This run uses the IHP SG13G2 PDK with a modified .lib file. The gates' delay, capacitance and power values were changed, so the results differ from those of the original IHP SG13G2. The other PDK files (.lef, .gds, wire RC) are unchanged.

`config.mk`:
```
export PLATFORM = ihp-sg13g2
export DESIGN_NAME = fpa_stream_acc
export DESIGN_NICKNAME = d
export VERILOG_FILES = /design/src/rtl/fpa_stream_acc.sv
export SDC_FILE = /design/constraint.sdc
export NUM_CORES = 1
export LEC_CHECK = 0
export ABC_AREA = 1
export BUFFER_PORTS_ARGS = -buffer_cell sg13g2_buf_4
export CAP_MARGIN = 0
export CORE_UTILIZATION = 35
export CTS_CLUSTER_DIAMETER = 200
export CTS_CLUSTER_SIZE = 7
export DETAILED_ROUTE_END_ITERATION = 10
export LIB_FILES = /design/modified/sg13g2_stdcell_typ_1p20V_25C.lib
export PLACE_DENSITY_LB_ADDON = 0.05
export SYNTH_ARGS = -nofsm -noshare
export SYNTH_HDL_FRONTEND = slang
export SYNTH_SLANG_ARGS = --single-unit
```
`constraint.sdc`:
```
create_clock -name clk -period 2.5 [get_ports clk]
set_input_delay 0.75 -clock clk [delete_from_list [all_inputs] [get_ports clk]]
set_output_delay 0.75 -clock clk [all_outputs]
set_load 0.05 [all_outputs]
```
`src/rtl/fpa_stream_acc.sv`:
```
// fpa_stream_acc
//   Streams IEEE-754 single-precision values into a running sum, one element
//   per cycle. The float addition itself is done by an external combinational
//   `fpa` adder that the parent instantiates. This block drives the adder's
//   operands and captures its packed result.
//
//   Handshake rule (both ports): a transfer happens on a rising clk edge where
//   valid and ready are both 1. The source holds data stable while valid=1 and
//   ready=0. This block never makes in_ready depend on in_valid.
//
// Parameters
//   CNT_W       width of the element counter; saturates at all-ones
//
// Optional build macro
//   FPA_STREAM_ACC_NAN_STICKY_EN  a NaN seen anywhere in a stream forces the
//                                 canonical NaN 32'h7FC0_0000 as the result
//
// Ports
//   clk, rst_n             clock (rising edge), async active-low reset
//   in_valid/in_ready      input element handshake
//   in_data, in_last       element value, end-of-sum marker
//   fpa_a, fpa_b           operands to fpa (accumulator, in_data)
//   fpa_sign/exp/mantis    sum returned by fpa
//   out_valid/out_ready    result handshake
//   out_data, out_count    packed sum and number of elements (saturating)
//   dbg_state              current FSM state (IDLE=0, ACC=1, HOLD=2)
module fpa_stream_acc #(
  parameter int CNT_W = 16
) (
  input  logic             clk,
  input  logic             rst_n,
  input  logic             in_valid,
  output logic             in_ready,
  input  logic [31:0]      in_data,
  input  logic             in_last,
  output logic [31:0]      fpa_a,
  output logic [31:0]      fpa_b,
  input  logic             fpa_sign,
  input  logic [7:0]       fpa_exp,
  input  logic [22:0]      fpa_mantis,
  output logic             out_valid,
  input  logic             out_ready,
  output logic [31:0]      out_data,
  output logic [CNT_W-1:0] out_count,
  output logic [1:0]       dbg_state
);

  typedef enum logic [1:0] {
    IDLE = 2'd0,
    ACC  = 2'd1,
    HOLD = 2'd2
  } state_t;

  localparam logic [31:0] CANON_NAN = 32'h7FC0_0000;

  state_t           state_q, state_d;
  logic [31:0]      acc_q, acc_d;
  logic [CNT_W-1:0] count_q, count_d;
  logic             out_valid_q, out_valid_d;
  logic [31:0]      out_data_q, out_data_d;
  logic [CNT_W-1:0] out_count_q, out_count_d;

  logic             accept;
  logic [31:0]      fpa_res;
  logic [31:0]      acc_next;
  logic [CNT_W-1:0] count_inc;

  assign fpa_res   = {fpa_sign, fpa_exp, fpa_mantis};
  assign in_ready  = (state_q != HOLD);
  assign accept    = in_valid & in_ready;
  assign fpa_a     = acc_q;
  assign fpa_b     = in_data;
  assign count_inc = (count_q == {CNT_W{1'b1}}) ? count_q : count_q + 1'b1;

`ifdef FPA_STREAM_ACC_NAN_STICKY_EN
  logic nan_seen_q, nan_seen_d;
  logic nan_next;

  // Once any NaN enters the stream the adder's output is no longer trusted;
  // the accumulator is pinned to the canonical quiet NaN.
  assign nan_next = nan_seen_q
                  | ((in_data[30:23] == 8'hFF) && (in_data[22:0] != 23'd0))
                  | ((fpa_res[30:23] == 8'hFF) && (fpa_res[22:0] != 23'd0));
  assign acc_next = nan_next ? CANON_NAN : fpa_res;

  always_ff @(posedge clk or negedge rst_n) begin
    if (!rst_n) nan_seen_q <= 1'b0;
    else        nan_seen_q <= nan_seen_d;
  end
`else
  assign acc_next = fpa_res;
`endif

  always_ff @(posedge clk or negedge rst_n) begin
    if (!rst_n) begin
      state_q     <= IDLE;
      acc_q       <= 32'h0000_0000;
      count_q     <= '0;
      out_valid_q <= 1'b0;
      out_data_q  <= 32'h0000_0000;
      out_count_q <= '0;
    end else begin
      state_q     <= state_d;
      acc_q       <= acc_d;
      count_q     <= count_d;
      out_valid_q <= out_valid_d;
      out_data_q  <= out_data_d;
      out_count_q <= out_count_d;
    end
  end

  always_comb begin
    state_d     = state_q;
    acc_d       = acc_q;
    count_d     = count_q;
    out_valid_d = out_valid_q;
    out_data_d  = out_data_q;
    out_count_d = out_count_q;
`ifdef FPA_STREAM_ACC_NAN_STICKY_EN
    nan_seen_d  = nan_seen_q;
`endif

    case (state_q)
      IDLE, ACC: begin
        if (accept) begin
          acc_d   = acc_next;
          count_d = count_inc;
`ifdef FPA_STREAM_ACC_NAN_STICKY_EN
          nan_seen_d = nan_next;
`endif
          if (in_last) begin
            state_d     = HOLD;
            out_valid_d = 1'b1;
            out_data_d  = acc_next;
            out_count_d = count_inc;
          end else begin
            state_d = ACC;
          end
        end
      end
      HOLD: begin
        // Inputs are ignored here; the accumulator is cleared only when the
        // result leaves, so in_ready rises one cycle after the handshake.
        if (out_valid_q && out_ready) begin
          state_d     = IDLE;
          out_valid_d = 1'b0;
          acc_d       = 32'h0000_0000;
          count_d     = '0;
`ifdef FPA_STREAM_ACC_NAN_STICKY_EN
          nan_seen_d  = 1'b0;
`endif
        end
      end
      default: state_d = IDLE;
    endcase
  end

  assign out_valid = out_valid_q;
  assign out_data  = out_data_q;
  assign out_count = out_count_q;
  assign dbg_state = state_q;

endmodule

```
`ihp-sg13g2_excerpts/config.mk`:
```
# Some lines of ihp-sg13g2/config.mk
# A value set with ?= is a default, which the design's own settings replace.
export DONT_USE_CELLS += \
sg13g2_lgcp_1 \
sg13g2_sighold \
sg13g2_slgcp_1 \
sg13g2_dfrbp_2
export CORE_MARGIN ?= 17.5
export PLACE_DENSITY ?= 0.65
export MIN_ROUTING_LAYER    ?= Metal2
export MAX_ROUTING_LAYER    ?= Metal5
```
`ihp-sg13g2_excerpts/tech.lef`:
```
# Some lines of ihp-sg13g2/lef/sg13g2_tech.lef
LAYER Metal1
  TYPE ROUTING ;
  DIRECTION HORIZONTAL ;
  PITCH 0.42 ;
  WIDTH 0.16 ;
END Metal1
LAYER Metal2
  TYPE ROUTING ;
  DIRECTION VERTICAL ;
  PITCH 0.48 ;
  WIDTH 0.20 ;
END Metal2
LAYER Metal3
  TYPE ROUTING ;
  DIRECTION HORIZONTAL ;
  PITCH 0.42 ;
  WIDTH 0.20 ;
END Metal3
LAYER Metal4
  TYPE ROUTING ;
  DIRECTION VERTICAL ;
  PITCH 0.48 ;
  WIDTH 0.20 ;
END Metal4
LAYER Metal5
  TYPE ROUTING ;
  DIRECTION HORIZONTAL ;
  PITCH 0.42 ;
  WIDTH 0.20 ;
END Metal5
# Some lines of ihp-sg13g2/lef/sg13g2_stdcell.lef
SITE CoreSite
  CLASS CORE ;
  SIZE 0.48 BY 3.78 ;
END CoreSite
```
`ihp-sg13g2_excerpts/setRC.tcl`:
```
# Some lines of ihp-sg13g2/setRC.tcl
# Resistance in kohm and capacitance in pF, per um of wire. Final timing uses extracted values instead.
set_layer_rc -layer Metal2 -resistance 2.53519E-03 -capacitance 1.69121E-04
set_layer_rc -layer Metal3 -resistance 1.54329E-03 -capacitance 1.82832E-04
set_layer_rc -layer Metal4 -resistance 6.31424E-04 -capacitance 1.66454E-04
set_layer_rc -layer Metal5 -resistance 6.84051E-04 -capacitance 8.57431E-05
set_wire_rc -signal -resistance 2.07259E-03 -capacitance 1.73072E-04
set_wire_rc -clock -resistance 2.48603E-03 -capacitance 1.44812E-04
```
`ihp-sg13g2_excerpts/modified/cells.lib`:
```
/* modified .lib: these are not the original PDK's values */
/* Excerpt of the modified library that the flow read. It holds, for a selection of cell families,
   the type with the most instances after synthesis (run 1). It also covers part of the worst setup
   path after layout (run 1). Delay tables are given for some arcs of that path, cut to the rows and
   columns near its slews and loads. Further tables are examples, with their first few index points
   only. Everything else is left out. */
/* /design/modified/sg13g2_stdcell_typ_1p20V_25C.lib (modified) */
library (sg13g2_stdcell_typ_1p20V_25C) {
  delay_model : table_lookup;
  capacitive_load_unit (1,pf);
  leakage_power_unit : "1pW";
  time_unit : "1ns";
  voltage_unit : "1V";
  nom_voltage : 1.2;
  power_lut_template (POWER_7x7ds1) {
    variable_1 : input_transition_time;
    variable_2 : total_output_net_capacitance;
  }
  lu_table_template (TIMING_DELAY_7x7ds1) {
    variable_1 : input_net_transition;
    variable_2 : total_output_net_capacitance;
  }
  power_lut_template (passive_POWER_7x1ds1) {
    variable_1 : input_transition_time;
  }
  cell (sg13g2_a21oi_2) {
    area : 14.5152;
    cell_leakage_power : 192.315;
    pin (Y) {
      direction : "output";
      function : "!((A1*A2)+B1)";
      timing () {
        related_pin : "A1";
        timing_sense : negative_unate;
        timing_type : combinational;
        cell_fall (TIMING_DELAY_7x7ds1) {
          index_1 ("0.0186, 0.0966");
          index_2 ("0.001, 0.0468");
          values ( \
            "0.0443962, 0.164364", \
            "0.0783804, 0.216062" \
          );
        }
      }
    }
    pin (A1) {
      direction : "input";
      capacitance : 0.00511548;
      rise_capacitance : 0.00506714;
      fall_capacitance : 0.0051638;
    }
    pin (A2) {
      direction : "input";
      capacitance : 0.00535065;
      rise_capacitance : 0.0054308;
      fall_capacitance : 0.0052705;
    }
    pin (B1) {
      direction : "input";
      capacitance : 0.0049633;
      rise_capacitance : 0.00508785;
      fall_capacitance : 0.00483873;
    }
  }
  cell (sg13g2_and3_2) {
    area : 12.7008;
    cell_leakage_power : 206.287;
    pin (X) {
      direction : "output";
      function : "(A*B*C)";
      timing () {
        related_pin : "A";
        timing_sense : positive_unate;
        timing_type : combinational;
        cell_rise (TIMING_DELAY_7x7ds1) {
          index_1 ("0.0186, 0.0966");
          index_2 ("0.001, 0.0468, 0.078");
          values ( \
            "0.127747, 0.228728, 0.28091", \
            "0.167222, 0.268964, 0.320766" \
          );
        }
      }
    }
    pin (A) {
      direction : "input";
      capacitance : 0.00222238;
      rise_capacitance : 0.00221914;
      fall_capacitance : 0.00222563;
    }
    pin (B) {
      direction : "input";
      capacitance : 0.00219585;
      rise_capacitance : 0.00223662;
      fall_capacitance : 0.00215507;
    }
    pin (C) {
      direction : "input";
      capacitance : 0.00219922;
      rise_capacitance : 0.00224979;
      fall_capacitance : 0.00214866;
    }
  }
  cell (sg13g2_buf_1) {
    area : 7.2576;
    cell_leakage_power : 73.9124;
    pin (X) {
      direction : "output";
      function : "A";
    }
    pin (A) {
      direction : "input";
      capacitance : 0.00251236;
      rise_capacitance : 0.00254493;
      fall_capacitance : 0.0024798;
    }
  }
  cell (sg13g2_buf_8) {
    area : 23.5872;
    pin (X) {
      direction : "output";
      function : "A";
      timing () {
        related_pin : "A";
        timing_sense : positive_unate;
        timing_type : combinational;
        cell_rise (TIMING_DELAY_7x7ds1) {
          index_1 ("0.0966, 0.174, 0.3294");
          index_2 ("0.001, 0.1872");
          values ( \
            "0.158317, 0.283405", \
            "0.199886, 0.328293", \
            "0.259996, 0.395945" \
          );
        }
      }
    }
    pin (A) {
      direction : "input";
      capacitance : 0.00950802;
      rise_capacitance : 0.00966682;
      fall_capacitance : 0.00934922;
    }
  }
  cell (sg13g2_dfrbpq_1) {
    area : 48.9888;
    cell_leakage_power : 413.518;
    pin (Q) {
      direction : "output";
      function : "IQ";
    }
    pin (CLK) {
      direction : "input";
      capacitance : 0.00254811;
      rise_capacitance : 0.0027318;
      fall_capacitance : 0.00233379;
      internal_power () {
        rise_power (passive_POWER_7x1ds1) {
          index_1 ("0.0186, 0.0966, 0.174");
          values ( \
            "0.0150236, 0.0144983, 0.0145342" \
          );
        }
      }
    }
    pin (D) {
      direction : "input";
      capacitance : 0.00130605;
      rise_capacitance : 0.00129677;
      fall_capacitance : 0.00131534;
    }
    pin (RESET_B) {
      direction : "input";
      capacitance : 0.00467973;
      rise_capacitance : 0.00468886;
      fall_capacitance : 0.00467211;
    }
    ff (IQ,IQN) {
      clear : "RESET_B'";
      clocked_on : "CLK";
      next_state : "D";
    }
  }
  cell (sg13g2_dfrbpq_2) {
    area : 50.8032;
    pin (Q) {
      direction : "output";
      function : "IQ";
      timing () {
        related_pin : "CLK";
        timing_sense : non_unate;
        timing_type : rising_edge;
        cell_rise (TIMING_DELAY_7x7ds1) {
          index_1 ("0.0186, 0.0966, 0.174");
          index_2 ("0.001, 0.0468");
          values ( \
            "0.261267, 0.373222", \
            "0.319844, 0.431785", \
            "0.359915, 0.471831" \
          );
        }
      }
    }
    pin (CLK) {
      direction : "input";
      capacitance : 0.00255674;
      rise_capacitance : 0.00274074;
      fall_capacitance : 0.00234205;
    }
    pin (D) {
      direction : "input";
      capacitance : 0.00130942;
      rise_capacitance : 0.00130026;
      fall_capacitance : 0.00131858;
    }
    pin (RESET_B) {
      direction : "input";
      capacitance : 0.00472026;
      rise_capacitance : 0.00472979;
      fall_capacitance : 0.00471232;
    }
    ff (IQ,IQN) {
      clear : "RESET_B'";
      clocked_on : "CLK";
      next_state : "D";
    }
  }
  cell (sg13g2_inv_1) {
    area : 5.4432;
    cell_leakage_power : 37.8019;
    pin (Y) {
      direction : "output";
      function : "!(A)";
      timing () {
        related_pin : "A";
        timing_sense : negative_unate;
        timing_type : combinational;
        cell_rise (TIMING_DELAY_7x7ds1) {
          index_1 ("0.0186, 0.0966, 0.174");
          index_2 ("0.001, 0.0234, 0.039");
          values ( \
            "0.0289962, 0.119705, 0.180673", \
            "0.0561651, 0.179604, 0.243002", \
            "0.0697376, 0.227052, 0.297844" \
          );
        }
      }
    }
    pin (A) {
      direction : "input";
      capacitance : 0.00298215;
      rise_capacitance : 0.00303597;
      fall_capacitance : 0.00292834;
    }
  }
  cell (sg13g2_mux2_1) {
    area : 18.144;
    cell_leakage_power : 241.412;
    pin (X) {
      direction : "output";
      function : "(!S*A0)+(S*A1)";
      timing () {
        related_pin : "A0";
        timing_sense : positive_unate;
        timing_type : combinational;
        cell_rise (TIMING_DELAY_7x7ds1) {
          index_1 ("0.0186, 0.0966, 0.174");
          index_2 ("0.001, 0.0234, 0.039");
          values ( \
            "0.100314, 0.189982, 0.246345", \
            "0.145406, 0.235497, 0.291982", \
            "0.176091, 0.267316, 0.323983" \
          );
        }
      }
    }
    pin (A0) {
      direction : "input";
      capacitance : 0.00300299;
      rise_capacitance : 0.00304885;
      fall_capacitance : 0.00295713;
    }
    pin (A1) {
      direction : "input";
      capacitance : 0.00311538;
      rise_capacitance : 0.00316105;
      fall_capacitance : 0.00306971;
    }
    pin (S) {
      direction : "input";
      capacitance : 0.00545433;
      rise_capacitance : 0.00550432;
      fall_capacitance : 0.00540435;
    }
  }
  cell (sg13g2_nand2_1) {
    area : 7.2576;
    cell_leakage_power : 60.1217;
    pin (Y) {
      direction : "output";
      function : "!(A*B)";
      internal_power () {
        related_pin : "B";
        rise_power (POWER_7x7ds1) {
          index_1 ("0.0186, 0.0966");
          index_2 ("0.001, 0.0234");
          values ( \
            "0.00268541, 0.00288852", \
            "0.0024754, 0.00270112" \
          );
        }
      }
    }
    pin (A) {
      direction : "input";
      capacitance : 0.00291479;
      rise_capacitance : 0.00295692;
      fall_capacitance : 0.00287266;
    }
    pin (B) {
      direction : "input";
      capacitance : 0.0030079;
      rise_capacitance : 0.00312699;
      fall_capacitance : 0.0028888;
    }
  }
  cell (sg13g2_nand4_1) {
    area : 10.8864;
    pin (Y) {
      direction : "output";
      function : "!(A*B*C*D)";
      timing () {
        related_pin : "A";
        timing_sense : negative_unate;
        timing_type : combinational;
        cell_fall (TIMING_DELAY_7x7ds1) {
          index_1 ("0.0186, 0.0966, 0.174, 0.3294");
          index_2 ("0.001, 0.0234");
          values ( \
            "0.0828562, 0.342504", \
            "0.120762, 0.390776", \
            "0.147469, 0.43898", \
            "0.185694, 0.526095" \
          );
        }
      }
    }
    pin (A) {
      direction : "input";
      capacitance : 0.00289974;
      rise_capacitance : 0.00293149;
      fall_capacitance : 0.00286798;
    }
    pin (B) {
      direction : "input";
      capacitance : 0.00304044;
      rise_capacitance : 0.00313805;
      fall_capacitance : 0.00294283;
    }
    pin (C) {
      direction : "input";
      capacitance : 0.00305936;
      rise_capacitance : 0.0031698;
      fall_capacitance : 0.00294892;
    }
    pin (D) {
      direction : "input";
      capacitance : 0.00302933;
      rise_capacitance : 0.00315248;
      fall_capacitance : 0.00290619;
    }
  }
  cell (sg13g2_nor2_1) {
    area : 7.2576;
    cell_leakage_power : 71.3142;
    pin (Y) {
      direction : "output";
      function : "!(A+B)";
    }
    pin (A) {
      direction : "input";
      capacitance : 0.00377044;
      rise_capacitance : 0.0037351;
      fall_capacitance : 0.00380578;
    }
    pin (B) {
      direction : "input";
      capacitance : 0.00361963;
      rise_capacitance : 0.00371103;
      fall_capacitance : 0.00352822;
    }
  }
  cell (sg13g2_nor2b_2) {
    area : 12.7008;
    pin (Y) {
      direction : "output";
      function : "!(A+!B_N)";
      timing () {
        related_pin : "A";
        timing_sense : negative_unate;
        timing_type : combinational;
        cell_rise (TIMING_DELAY_7x7ds1) {
          index_1 ("0.0966, 0.174, 0.3294");
          index_2 ("0.001, 0.0468");
          values ( \
            "0.0795232, 0.313477", \
            "0.09564, 0.365524", \
            "0.118035, 0.455179" \
          );
        }
      }
    }
    pin (A) {
      direction : "input";
      capacitance : 0.00703285;
      rise_capacitance : 0.0072267;
      fall_capacitance : 0.00683901;
    }
    pin (B_N) {
      direction : "input";
      capacitance : 0.00332378;
      rise_capacitance : 0.00337902;
      fall_capacitance : 0.00326854;
    }
  }
  cell (sg13g2_o21ai_1) {
    area : 9.072;
    cell_leakage_power : 89.9144;
    pin (Y) {
      direction : "output";
      function : "!((A1+A2)*B1)";
      timing () {
        related_pin : "A1";
        timing_sense : negative_unate;
        timing_type : combinational;
        cell_rise (TIMING_DELAY_7x7ds1) {
          index_1 ("0.0186, 0.0966, 0.174, 0.3294");
          index_2 ("0.001, 0.0234");
          values ( \
            "0.0715204, 0.239281", \
            "0.102023, 0.273954", \
            "0.121856, 0.303629", \
            "0.149993, 0.357937" \
          );
        }
      }
      internal_power () {
        related_pin : "B1";
        rise_power (POWER_7x7ds1) {
          index_1 ("0.0186, 0.0966, 0.174");
          index_2 ("0.001, 0.0234, 0.039");
          values ( \
            "0.00274456, 0.00357685, 0.00356449", \
            "0.00249601, 0.00319434, 0.0032575", \
            "0.00273631, 0.00295991, 0.00318089" \
          );
        }
      }
    }
    pin (A1) {
      direction : "input";
      capacitance : 0.0030344;
      rise_capacitance : 0.00311776;
      fall_capacitance : 0.00295103;
    }
    pin (A2) {
      direction : "input";
      capacitance : 0.00300654;
      rise_capacitance : 0.00317479;
      fall_capacitance : 0.00283829;
    }
    pin (B1) {
      direction : "input";
      capacitance : 0.00288867;
      rise_capacitance : 0.00296966;
      fall_capacitance : 0.00280768;
    }
  }
  cell (sg13g2_xnor2_1) {
    area : 14.5152;
    cell_leakage_power : 202.558;
    pin (Y) {
      direction : "output";
      function : "!(A^B)";
      timing () {
        related_pin : "A";
        timing_sense : non_unate;
        timing_type : combinational;
        cell_rise (TIMING_DELAY_7x7ds1) {
          index_1 ("0.0186, 0.0966, 0.174");
          index_2 ("0.001, 0.0234, 0.039");
          values ( \
            "0.0674512, 0.231155, 0.34267", \
            "0.101603, 0.271043, 0.38301", \
            "0.122819, 0.305495, 0.418429" \
          );
        }
      }
    }
    pin (A) {
      direction : "input";
      capacitance : 0.00573423;
      rise_capacitance : 0.00576808;
      fall_capacitance : 0.00570037;
    }
    pin (B) {
      direction : "input";
      capacitance : 0.00519008;
      rise_capacitance : 0.0052118;
      fall_capacitance : 0.00516835;
    }
  }
}
```
# results with the modified .lib
# The excerpt's cells in the synthesized netlist (run 1)

Cells by type:

| library cell    | count | total area (um2) |
|---|---|---|
| dfrbpq_1        | 99    | 4849.9 |
| o21ai_1         | 75    | 680.4 |
| nand2_1         | 73    | 529.8 |
| buf_1           | 48    | 348.4 |
| inv_1           | 42    | 228.6 |
| mux2_1          | 24    | 435.5 |
| a21oi_2         | 10    | 145.2 |
| xnor2_1         | 6     | 87.1 |
| nor2_1          | 6     | 43.5 |
| nand4_1         | 5     | 54.4 |
| buf_8           | 2     | 47.2 |
| nor2b_2         | 2     | 25.4 |
| and3_2          | 1     | 12.7 |
| other types (8) | 24    | 244.9 |
| total           | 417   | 7733.0 |

# Slew, load and delay along the final worst setup path (run 1)

Loads are pin plus wire capacitance. Wire resistance can move a delay away from a plain table lookup.

Path type: reg2reg
Clock arrival at the launching flip-flop: 0.5592 ns

Arc by arc:

| library cell | timing arc | edge in and out | input wire delay (ns) | input slew (ns) | fanout | load capacitance (pF) | cell delay (ns) | arrival at the output (ns) |
|---|---|---|---|---|---|---|---|---|
| dfrbpq_2     | CLK -> Q   | rise -> rise    | 0.0000                | 0.0590          | 4      | 0.0191                | 0.3359          | 0.8951 |
| and3_2       | A -> X     | rise -> rise    | 0.0002                | 0.0799          | 2      | 0.0097                | 0.1780          | 1.0733 |
| nand4_1      | A -> Y     | rise -> fall    | 0.0001                | 0.0526          | 2      | 0.0116                | 0.2239          | 1.2973 |
| nor2b_2      | A -> Y     | fall -> rise    | 0.0001                | 0.2410          | 2      | 0.0087                | 0.1557          | 1.4531 |
| nand4_1      | A -> Y     | rise -> fall    | 0.0001                | 0.1314          | 2      | 0.0080                | 0.2198          | 1.6730 |
| nor2b_1      | A -> Y     | fall -> rise    | 0.0000                | 0.1987          | 1      | 0.0038                | 0.1470          | 1.8200 |
| nand4_1      | A -> Y     | rise -> fall    | 0.0000                | 0.1221          | 2      | 0.0111                | 0.2548          | 2.0749 |
| nor2b_2      | A -> Y     | fall -> rise    | 0.0001                | 0.2416          | 3      | 0.0245                | 0.2587          | 2.3336 |
| buf_8        | A -> X     | rise -> rise    | 0.0002                | 0.2292          | 8      | 0.0555                | 0.2593          | 2.5931 |
| a21oi_2      | A1 -> Y    | rise -> fall    | 0.0009                | 0.0801          | 2      | 0.0073                | 0.0896          | 2.6836 |
| o21ai_1      | A1 -> Y    | fall -> rise    | 0.0000                | 0.1091          | 1      | 0.0050                | 0.1363          | 2.8199 |

Data arrival time: 2.8200 ns
Data required time: 2.8527 ns
Path slack: 0.0327 ns

# results with the modified .lib
==> metrics.cfg, run 1 <==
[place]
gp_congestion = 0.4901
placed_area_sq_um = 9566
place_ws_ns = -0.02549
dp_hpwl_mm = 12.44
io_buffers = 120

[clock_network]
clk_pin_slew_ns = 0.06
clk_latency_ns = 0.56
cts_buffers = 17
tritoncts = done
clock_sinks = 99
root_buffer = buf_8
cts_buffer_depth = 2
cts-htree-levels = 4

[outcome]
violations = fanout limit
status = finished, violations left

[route]
wl_per_cell_microns = 27.26
ant_nets = 0
route.detailed.drc = 0
wl_metal2_mm = 8.149
totalWireLength_mm = 15.87
via_count = 3209
metal4_length_microns = 43
via_per_inst = 5.514
dr.pass1.iters = 4
drt-initial-drc-count = 86
route.metal3.wl_mm = 7.673

[logic_synthesis]
synth-seq-cells = 99
syn_nets = 486
yosys_warnings = 1
syn_inst = 417
synth_area_per_cell_sq_um = 18.54
syn-cell-area_sq_um = 7733
post_synth_num_cell_types = 21
synth-seq-area-share = 0.6272

[worst_setup_path]
rrSetupSlack_ns = 0.03
required_ns = 2.85
crit_type = flip-flop to flip-flop
arrival_ns = 2.82
r2r_start = count_q[0]
crit_path_start = count_q[0]
r2r_end = count_q[1]
critPathLaunchType = flip-flop
cp_max_fo = 8
end_kind = flip-flop
rr_worst_depth = 10

[run]
drv_cap = 0

[timing]
rsz0062_at_grt = yes
slew_viol_final = 0
period_minus_slack_ns = 2.467
fin_ws_ns = 0.03274
period_share = 0.9869
setup_viol = 0
finalHoldViolCount = 0
fanout_violations = 1
slew_headroom = 0.8269
worstMarginPinSlew_ns = 0.4339
skew_ns = 0.006195
fmax_mhz = 405.3

[floorplanning]
die_w_microns = 183.6
rows = 38
start_util = 0.3630
die_area_sq_um = 33720
ios = 185
core_sq_um = 21300
die_h_microns = 183.6
tap_cells = 0

[grt]
grt_usage = 0.06452
first_global_vias = 3505
overflow = 0
grt_start_max_net_pins = 17
antenna_found_initial = 0
grt_first_pass_wirelength_mm = 24.70

[layout]
final_area_sq_um = 10500
syn2layout_area_growth_pct = 35.83
insertedDiodeCount = 0
fillerInstances = 1233
num-nets-final = 640
layout-drive-gt1-share = 0.3076

[min_path]
holdPathEnd = fpa_a[8]
hold_class = primary input to flip-flop
hold_depth = 3
hp-start = fpa_mantis[8]

[power]
vdd_drop_max_mv = 8.493
power.leakage_nw = 714.3
power_density_nw_per_um2 = 801.8

-- timing repair --
item	4_1_cts	5_1_grt
endpoints found under the setup margin	16	32
resized for setup	1	8
hold buffers	0	0
pin swaps	0	7
setup buffers	1	5
-- power breakdown --
group / total, mW / switching [mW] / internal [mW]
combinational: 2.21 / 1.12 / 1.09
sequential: 4.07 / 0.230 / 3.84
clock: 2.14 / 0.480 / 1.66
total: 8.42 / 1.83 / 6.59
-- metrics by stage --
| stage | instances | utilization | setup TNS [ns] | hold WS, ns | power [mW] |
|---|---|---|---|---|---|
| global route | 582 | 0.4930 | -5.569 | 0.3851 | 8.696 |
| global placement | 546 | 0.4490 | 0 | 0.4376 | 6.335 |
| CTS | 577 | 0.4892 | 0 | 0.4021 | 8.476 |
| detailed placement | 546 | 0.4490 | -0.03285 | 0.4397 | 6.341 |
| floorplan | 417 | - | -1.647 | 0.4199 | 5.376 |
| finish | 582 | 0.4930 | 0 | 0.4290 | 8.421 |
-- worst max-delay path by stage --
stage,end,cells past startpoint
final,count_q[1],10
after floorplan,out_count[13],11
after CTS,count_q[9],10
after global routing,count_q[1],10
after global placement,out_data[14],7
after detailed placement,count_q[11],10
-- final cells by class --
class	count	area [sq um]	area share
Timing Repair Buffer	186	2313	0.2202
Clock buffer	30	843.7	0.08032
Sequential cell	99	4854	0.4621
Multi-Input combinational cell	225	2264	0.2156
Inverter	42	228.6	0.02177
-- metal layers --
layer / GRT usage / vias up / part of all wire
Metal5: 0 / - / 0
Metal3: 0.1121 / 10 / 0.48
Metal4: 0.0001328 / 0 / 0.0027
Metal2: 0.1493 / 1478 / 0.51
Metal1: - / 1721 / -
-- registers in the layout, summed over array words and instances, names as in the netlist --
register and flops:
out_valid 1, dbg_state 2, count_q 16, fpa_a 32
out_data 32, out_count 16
-- cell families (layout without fill, tap and decap cells) --
logic type      count (synthesis)  count (layout)  synth area share
buf+inv                        93             258           0.08259
compound gates                 95              95            0.1185
mux                            24              24           0.05631
simple gates                   96              96           0.09667
xor+xnor                       10              10           0.01877
flops                          99              99            0.6272
-- layout by cell type (no fill, tap or decap) --
cell and count:
buf_4 124, dfrbpq_1 97, o21ai_1 75, nand2_1 73
buf_1 56, inv_1 42, mux2_1 24, buf_2 17
buf_16 16, a21oi_2 11, a21oi_1 9, xnor2_1 6
nand4_1 5, nor2_1 4, nor2b_1 4, xor2_1 4
buf_8 3, nor2b_2 2, nor2_2 2, dfrbpq_2 2
and3_2 1, nor3_2 1, and2_1 1, nand3_1 1
nand2b_1 1, nor3_1 1
-- worst max-delay path: stages (launching register included) --
cell      delay [ns]
dfrbpq_2        0.34
and3_2          0.18
nand4_1         0.22
nor2b_2         0.16
nand4_1         0.22
nor2b_1         0.15
nand4_1         0.25
nor2b_2         0.26
buf_8           0.26
a21oi_2         0.09
o21ai_1         0.14
-- cell usage after synthesis --
cell type	n	area (sq um)
dfrbpq_1	99	4850
o21ai_1	75	680.4
nand2_1	73	529.8
buf_1	48	348.4
inv_1	42	228.6
mux2_1	24	435.5
a21oi_1	10	90.72
a21oi_2	10	145.2
nor2_1	6	43.55
xnor2_1	6	87.09
nand4_1	5	54.43
nor2b_1	4	36.29
xor2_1	4	58.06
buf_8	2	47.17
nor2b_2	2	25.40
nor3_1	2	18.14
and2_1	1	9.072
and3_2	1	12.70
buf_4	1	14.52
nand2b_1	1	9.072
nand3_1	1	9.072
No activity file was read; power rests on OpenSTA's default activity.
==> run 2, diff against run 1 <==
Settings changed: CELL_PAD_IN_SITES_DETAIL_PLACEMENT set to 0, CELL_PAD_IN_SITES_GLOBAL_PLACEMENT set to 1.
# results with the modified .lib
==> run 2 against run 1 <==
The flow still finishes with violations (fanout limit); total power increased by 0.20%; die area stayed put; utilization about the same; final area barely moved; flip-flop and latch count is the same; sequential power hardly changed; routed wire length rose by 1.6%; critical endpoint is now count_q[2]; largest power group unchanged.
==> metrics.cfg, run 2 (synthesized netlist as in run 1, its figures left out) <==
[route]
metal4_length_microns = 64  ; was 43 microns
drt-initial-drc-count = 134  ; was 86
totalWireLength_mm = 16.11  ; was 15.87 mm
dr.pass1.iters = 4  ; unchanged
wl_per_cell_microns = 27.73  ; was 27.26 microns
via_count = 3220  ; was 3209
via_per_inst = 5.542  ; was 5.514
wl_metal2_mm = 8.283  ; was 8.149 mm
ant_nets = 0  ; unchanged
route.detailed.drc = 0  ; unchanged
route.metal3.wl_mm = 7.765  ; was 7.673 mm

[outcome]
status = finished, violations left  ; unchanged
violations = fanout limit  ; unchanged

[clock_network]
cts-htree-levels = 4  ; unchanged
cts_buffers = 17  ; unchanged
cts_buffer_depth = 2  ; unchanged
tritoncts = done  ; unchanged
root_buffer = buf_8  ; unchanged
clock_sinks = 99  ; unchanged
clk_latency_ns = 0.57  ; was 0.56 ns
postCtsHoldBufs = 0  ; unchanged
clk_pin_slew_ns = 0.06  ; about the same

[power]
power.leakage_nw = 718.8  ; was 714.3 nW
vdd_drop_max_mv = 6.080  ; was 8.493 mV
power_density_nw_per_um2 = 803.0  ; was 801.8 nW/um^2

[floorplanning]
tap_cells = 0  ; unchanged
core_sq_um = 21300  ; unchanged
die_area_sq_um = 33720  ; unchanged
ios = 185  ; unchanged
start_util = 0.3630  ; unchanged
die_h_microns = 183.6  ; unchanged
rows = 38  ; unchanged
die_w_microns = 183.6  ; unchanged

[worst_setup_path]
end_kind = flip-flop  ; unchanged
required_ns = 2.86  ; was 2.85 ns
critPathLaunchType = flip-flop  ; unchanged
crit_type = flip-flop to flip-flop  ; unchanged
arrival_ns = 2.83  ; was 2.82 ns
cp_max_fo = 8  ; unchanged

[grt]
grt_util_metal3 = 0.1134  ; was 0.1121
grt_first_pass_wirelength_mm = 24.90  ; was 24.70 mm
first_global_vias = 3566  ; was 3505
busiest_layer = Metal2  ; unchanged
grt_start_max_net_pins = 17  ; unchanged
metal4_usage = 0.0002656  ; was 0.0001328
globalRoutemetal2Util = 0.1562  ; was 0.1493
grt_usage = 0.06644  ; was 0.06452
antenna_found_initial = 0  ; unchanged
overflow = 0  ; unchanged

[place]
placedCellCount = 549  ; was 546
dp_hpwl_mm = 12.74  ; was 12.44 mm
io_buffers = 120  ; unchanged
place_ws_ns = -0.01634  ; was -0.02549 ns
gp_congestion = 0.4806  ; was 0.4901

[timing]
period_minus_slack_ns = 2.469  ; was 2.467 ns
fin_setup_tns_ns = 0  ; unchanged
period_share = 0.9875  ; was 0.9869
finalHoldViolCount = 0  ; unchanged
fin_ws_ns = 0.03129  ; was 0.03274 ns
worstMarginPinSlew_ns = 0.3833  ; was 0.4339 ns
slew_viol_final = 0  ; unchanged
skew_ns = 0.006395  ; was 0.006195 ns
slew_headroom = 0.8471  ; was 0.8269
fmax_mhz = 405.1  ; was 405.3 MHz
rsz0062_at_grt = yes  ; unchanged
fanout_violations = 1  ; unchanged
setup_viol = 0  ; unchanged

[layout]
layout_commonest_cell = buf_4  ; unchanged
num-nets-final = 639  ; was 640
fillerInstances = 1202  ; was 1233
fin_cells = 581  ; was 582
layout-drive-gt1-share = 0.3081  ; was 0.3076
multi_input_area_sq_um = 2277  ; was 2264 sq um
syn2layout_area_growth_pct = 35.90  ; was 35.83%
final_core_util = 0.4933  ; was 0.4930
insertedDiodeCount = 0  ; unchanged
final_cell_mix = 122 x buf_4, 96 x dfrbpq_1, 75 x o21ai_1  ; was 124 x buf_4, 97 x dfrbpq_1, 75 x o21ai_1
seq_area_sq_um = 4855  ; was 4854 sq um

[min_path]
hold_class = primary input to flip-flop  ; unchanged

[run]
drv_cap = 0  ; unchanged

run 2: stage by stage:
step | total power [mW] | hold WS (ns) | area [sq um]
2_1_floorplan | 5.376 | 0.4199 | 7737
6_report | 8.439 | 0.4231 | 10510
3_5_place_dp | 6.356 | 0.4386 | 9591
4_1_cts | 8.491 | 0.3898 | 10440
3_3_place_gp | 6.346 | 0.4351 | 9591
5_1_grt | 8.711 | 0.3878 | 10510
run 2: layout make-up:
class	instances	area share
Inverter	42	0.02175
Timing Repair Buffer	185	0.2193
Clock buffer	30	0.08028
Sequential cell	99	0.4620
Multi-Input combinational cell	225	0.2167
run 2: worst max-delay path, stage by stage (launching register included):
cell      delay [ns]
dfrbpq_2        0.33
and3_2          0.17
nand4_1         0.23
nor2b_2         0.15
nand4_1         0.21
nor2b_1         0.15
nand4_1         0.25
nor2b_2         0.28
buf_8           0.27
a21oi_2         0.09
o21ai_1         0.11
run 2: report_power, final:
part,total (mW),switching (mW),internal (mW)
clock network,2.15,0.480,1.67
registers,4.08,0.234,3.84
logic,2.22,1.12,1.09
run 2: what timing repair did:
item,CTS,global route
endpoints found under the hold margin,0,0
pin swaps,0,5
setup endpoints to repair,16,32
setup buffers,1,2
resized for setup,0,10
run 2: path summary, 6_finish.rpt:
kind,startpoint,cells after the start,slack (ns),to
worst min-delay path,fpa_mantis[6],3,0.42,fpa_a[6]
worst max-delay path,count_q[2],10,0.03,count_q[2]
max in group asynchronous,rst_n,3,1.10,out_data[21]
worst min register to register,out_count[3],2,0.46,out_count[3]
worst max register to register,count_q[2],10,0.03,count_q[2]
min in group asynchronous,rst_n,1,0.54,fpa_a[10]
run 2: routing by layer:
layer | share of wire | vias up
Metal1 | - | 1728
Metal2 | 0.51 | 1470
Metal3 | 0.48 | 22
Metal4 | 0.0040 | 0
Metal5 | 0 | -
==> run 3, diff against run 2 <==
==> constraint.sdc (replaced) <==
create_clock -name clk -period 2.5 [get_ports clk]
set_input_delay 0.375 -clock clk [delete_from_list [all_inputs] [get_ports clk]]
set_output_delay 0.375 -clock clk [all_outputs]
set_load 0.05 [all_outputs]
# results with the modified .lib
==> run 3 against run 2 <==
Largest cell class unchanged; sequential power about the same; non-clock buffer count is 5 higher; critical path depth is the same; critical path type unchanged; register-to-register slack barely moved; first-iteration DRC count down 28%; clock power hardly changed; combinational power is essentially flat; largest power group unchanged; utilization barely moved; the run still ends with fanout limit unresolved; final cell count grew 0.86%; flip-flop and latch count unchanged.
==> metrics.cfg, run 3 (synthesized netlist as in run 1, its figures left out) <==
[outcome]
status = finished, violations left  ; unchanged
violations = fanout limit  ; unchanged

[floorplanning]
core_sq_um = 21300  ; unchanged
die_h_microns = 183.6  ; unchanged
rows = 38  ; unchanged
ios = 185  ; unchanged
start_util = 0.3630  ; unchanged
die_w_microns = 183.6  ; unchanged
die_area_sq_um = 33720  ; unchanged
tap_cells = 0  ; unchanged

[route]
wl_metal2_mm = 8.223  ; was 8.283 mm
metal4_length_microns = 53  ; was 64 microns
via_count = 3236  ; was 3220
via_per_inst = 5.522  ; was 5.542
route.detailed.drc = 0  ; unchanged
dr.pass1.iters = 4  ; unchanged
wl_per_cell_microns = 27.26  ; was 27.73 microns
totalWireLength_mm = 15.97  ; was 16.11 mm
ant_nets = 0  ; unchanged
drt-initial-drc-count = 96  ; was 134
route.metal3.wl_mm = 7.695  ; was 7.765 mm

[clock_network]
clk_latency_ns = 0.58  ; was 0.57 ns
clock_sinks = 99  ; unchanged
tritoncts = done  ; unchanged
cts_buffer_depth = 2  ; unchanged
root_buffer = buf_8  ; unchanged
cts_buffers = 17  ; unchanged
cts-htree-levels = 4  ; unchanged
clk_pin_slew_ns = 0.06  ; about the same

[power]
power_density_nw_per_um2 = 801.0  ; was 803.0 nW/um^2
vdd_drop_max_mv = 7.691  ; was 6.080 mV
power.leakage_nw = 710.2  ; was 718.8 nW

[worst_setup_path]
end_kind = flip-flop  ; unchanged
path_buf_inv = 1  ; unchanged
crit_family = simple AND/OR/NAND/NOR gates  ; unchanged
arrival_ns = 2.84  ; was 2.83 ns
critPathMostFrequentCell = nand4_1  ; unchanged
required_ns = 2.87  ; was 2.86 ns
cp_cell_sequence = and3_2 > nand4_1 > nor2b_2 > nand4_1 > nor2b_1 > nand4_1 > nor2b_2 > buf_2 > a21oi_2 > o21ai_1  ; was and3_2 > nand4_1 > nor2b_2 > nand4_1 > nor2b_1 > nand4_1 > nor2b_2 > buf_8 > a21oi_2 > o21ai_1
critPathLaunchType = flip-flop  ; unchanged
crit_type = flip-flop to flip-flop  ; unchanged
cp_max_fo = 4  ; was 8
crit_path_top_delay_cell = dfrbpq_2  ; unchanged
cpPeakStageDelay_ns = 0.33  ; about the same

[place]
place_ws_ns = -0.04524  ; was -0.01634 ns
gp_congestion = 0.4822  ; was 0.4806
placed_area_sq_um = 9573  ; was 9591 sq um
dp_hpwl_mm = 12.65  ; was 12.74 mm
io_buffers = 120  ; unchanged
placedCellCount = 550  ; was 549

[layout]
final_area_sq_um = 10520  ; was 10510 sq um
syn2layout_area_growth_pct = 36.02  ; was 35.90%
fin_cells = 586  ; was 581
layout_commonest_cell = buf_4  ; unchanged
num-nets-final = 644  ; was 639
insertedDiodeCount = 0  ; unchanged
final_cell_mix = 121 x buf_4, 96 x dfrbpq_1, 75 x o21ai_1  ; was 122 x buf_4, 96 x dfrbpq_1, 75 x o21ai_1
layout-drive-gt1-share = 0.2918  ; was 0.3081
final_core_util = 0.4937  ; was 0.4933

[timing]
finalHoldViolCount = 0  ; unchanged
slew_headroom = 0.8480  ; was 0.8471
slew_viol_final = 0  ; unchanged
fin_ws_ns = 0.03333  ; was 0.03129 ns
setup_viol = 0  ; unchanged
skew_ns = 0.003513  ; was 0.006395 ns
worstMarginPinSlew_ns = 0.3810  ; was 0.3833 ns
fmax_mhz = 405.4  ; was 405.1 MHz
period_share = 0.9867  ; was 0.9875
fanout_violations = 1  ; unchanged
rsz0062_at_grt = yes  ; unchanged
period_minus_slack_ns = 2.467  ; was 2.469 ns

[grt]
overflow = 0  ; unchanged
first_global_vias = 3605  ; was 3566
grt_first_pass_wirelength_mm = 24.57  ; was 24.90 mm
grt_start_max_net_pins = 17  ; unchanged
antenna_found_initial = 0  ; unchanged
grt_usage = 0.06566  ; was 0.06644

[run]
drv_cap = 0  ; unchanged

[min_path]
hold_class = primary input to flip-flop  ; unchanged

-- run 3: worst min-delay path: cells and delay by family --
family	cells	cell delay [ns]
buf+inv	1	0.10
compound gates	1	0.04
simple gates	1	0.06
-- run 3: worst paths after layout --
check,start,to,slack [ns],cells past startpoint
worst max register to register,count_q[1],out_count[8],0.03,10
worst min register to register,out_count[3],out_count[3],0.46,2
max in group asynchronous,rst_n,out_data[12],1.46,3
worst max-delay path,count_q[1],out_count[8],0.03,10
min in group asynchronous,rst_n,fpa_a[10],0.42,2
worst min-delay path,fpa_mantis[13],fpa_a[13],0.04,3
-- run 3: metal layers --
layer,share of wire,global-route usage,vias up
Metal5,0,0,-
Metal4,0.0033,0.0002656,0
Metal3,0.48,0.1117,22
Metal2,0.51,0.1549,1478
Metal1,-,-,1736
-- run 3: power by group --
group | switching, mW | internal [mW]
logic | 1.13 | 1.08
clock network | 0.481 | 1.67
registers | 0.226 | 3.84
-- run 3: repair_timing --
action                                  4_1_cts  5_1_grt
gates cloned                                  0        0
endpoints found under the hold margin         0        1
hold buffers                                  0        1
setup buffers                                 1        4
gates resized for setup                       1        8
pin swaps                                     0        3
endpoints found under the setup margin        8       32
-- run 3: area by class of cell --
type,instances,area (sq um)
clock buffer,30,843.7
timing repair buffer,190,2317
fill,1240,10790
inverter,42,228.6
sequential,99,4855
multi-input combinational,225,2273
-- run 3: stage by stage --
step | power, mW | hold slack (ns) | TNS [ns]
final | 8.425 | 0.04179 | 0
after global routing | 8.712 | 0.01084 | -4.322
after CTS | 8.483 | 0.01450 | -0.01093
after detailed placement | 6.343 | 0.4371 | -0.06477
after global placement | 6.336 | 0.4353 | 0
after floorplan | 5.376 | 0.4199 | -1.647
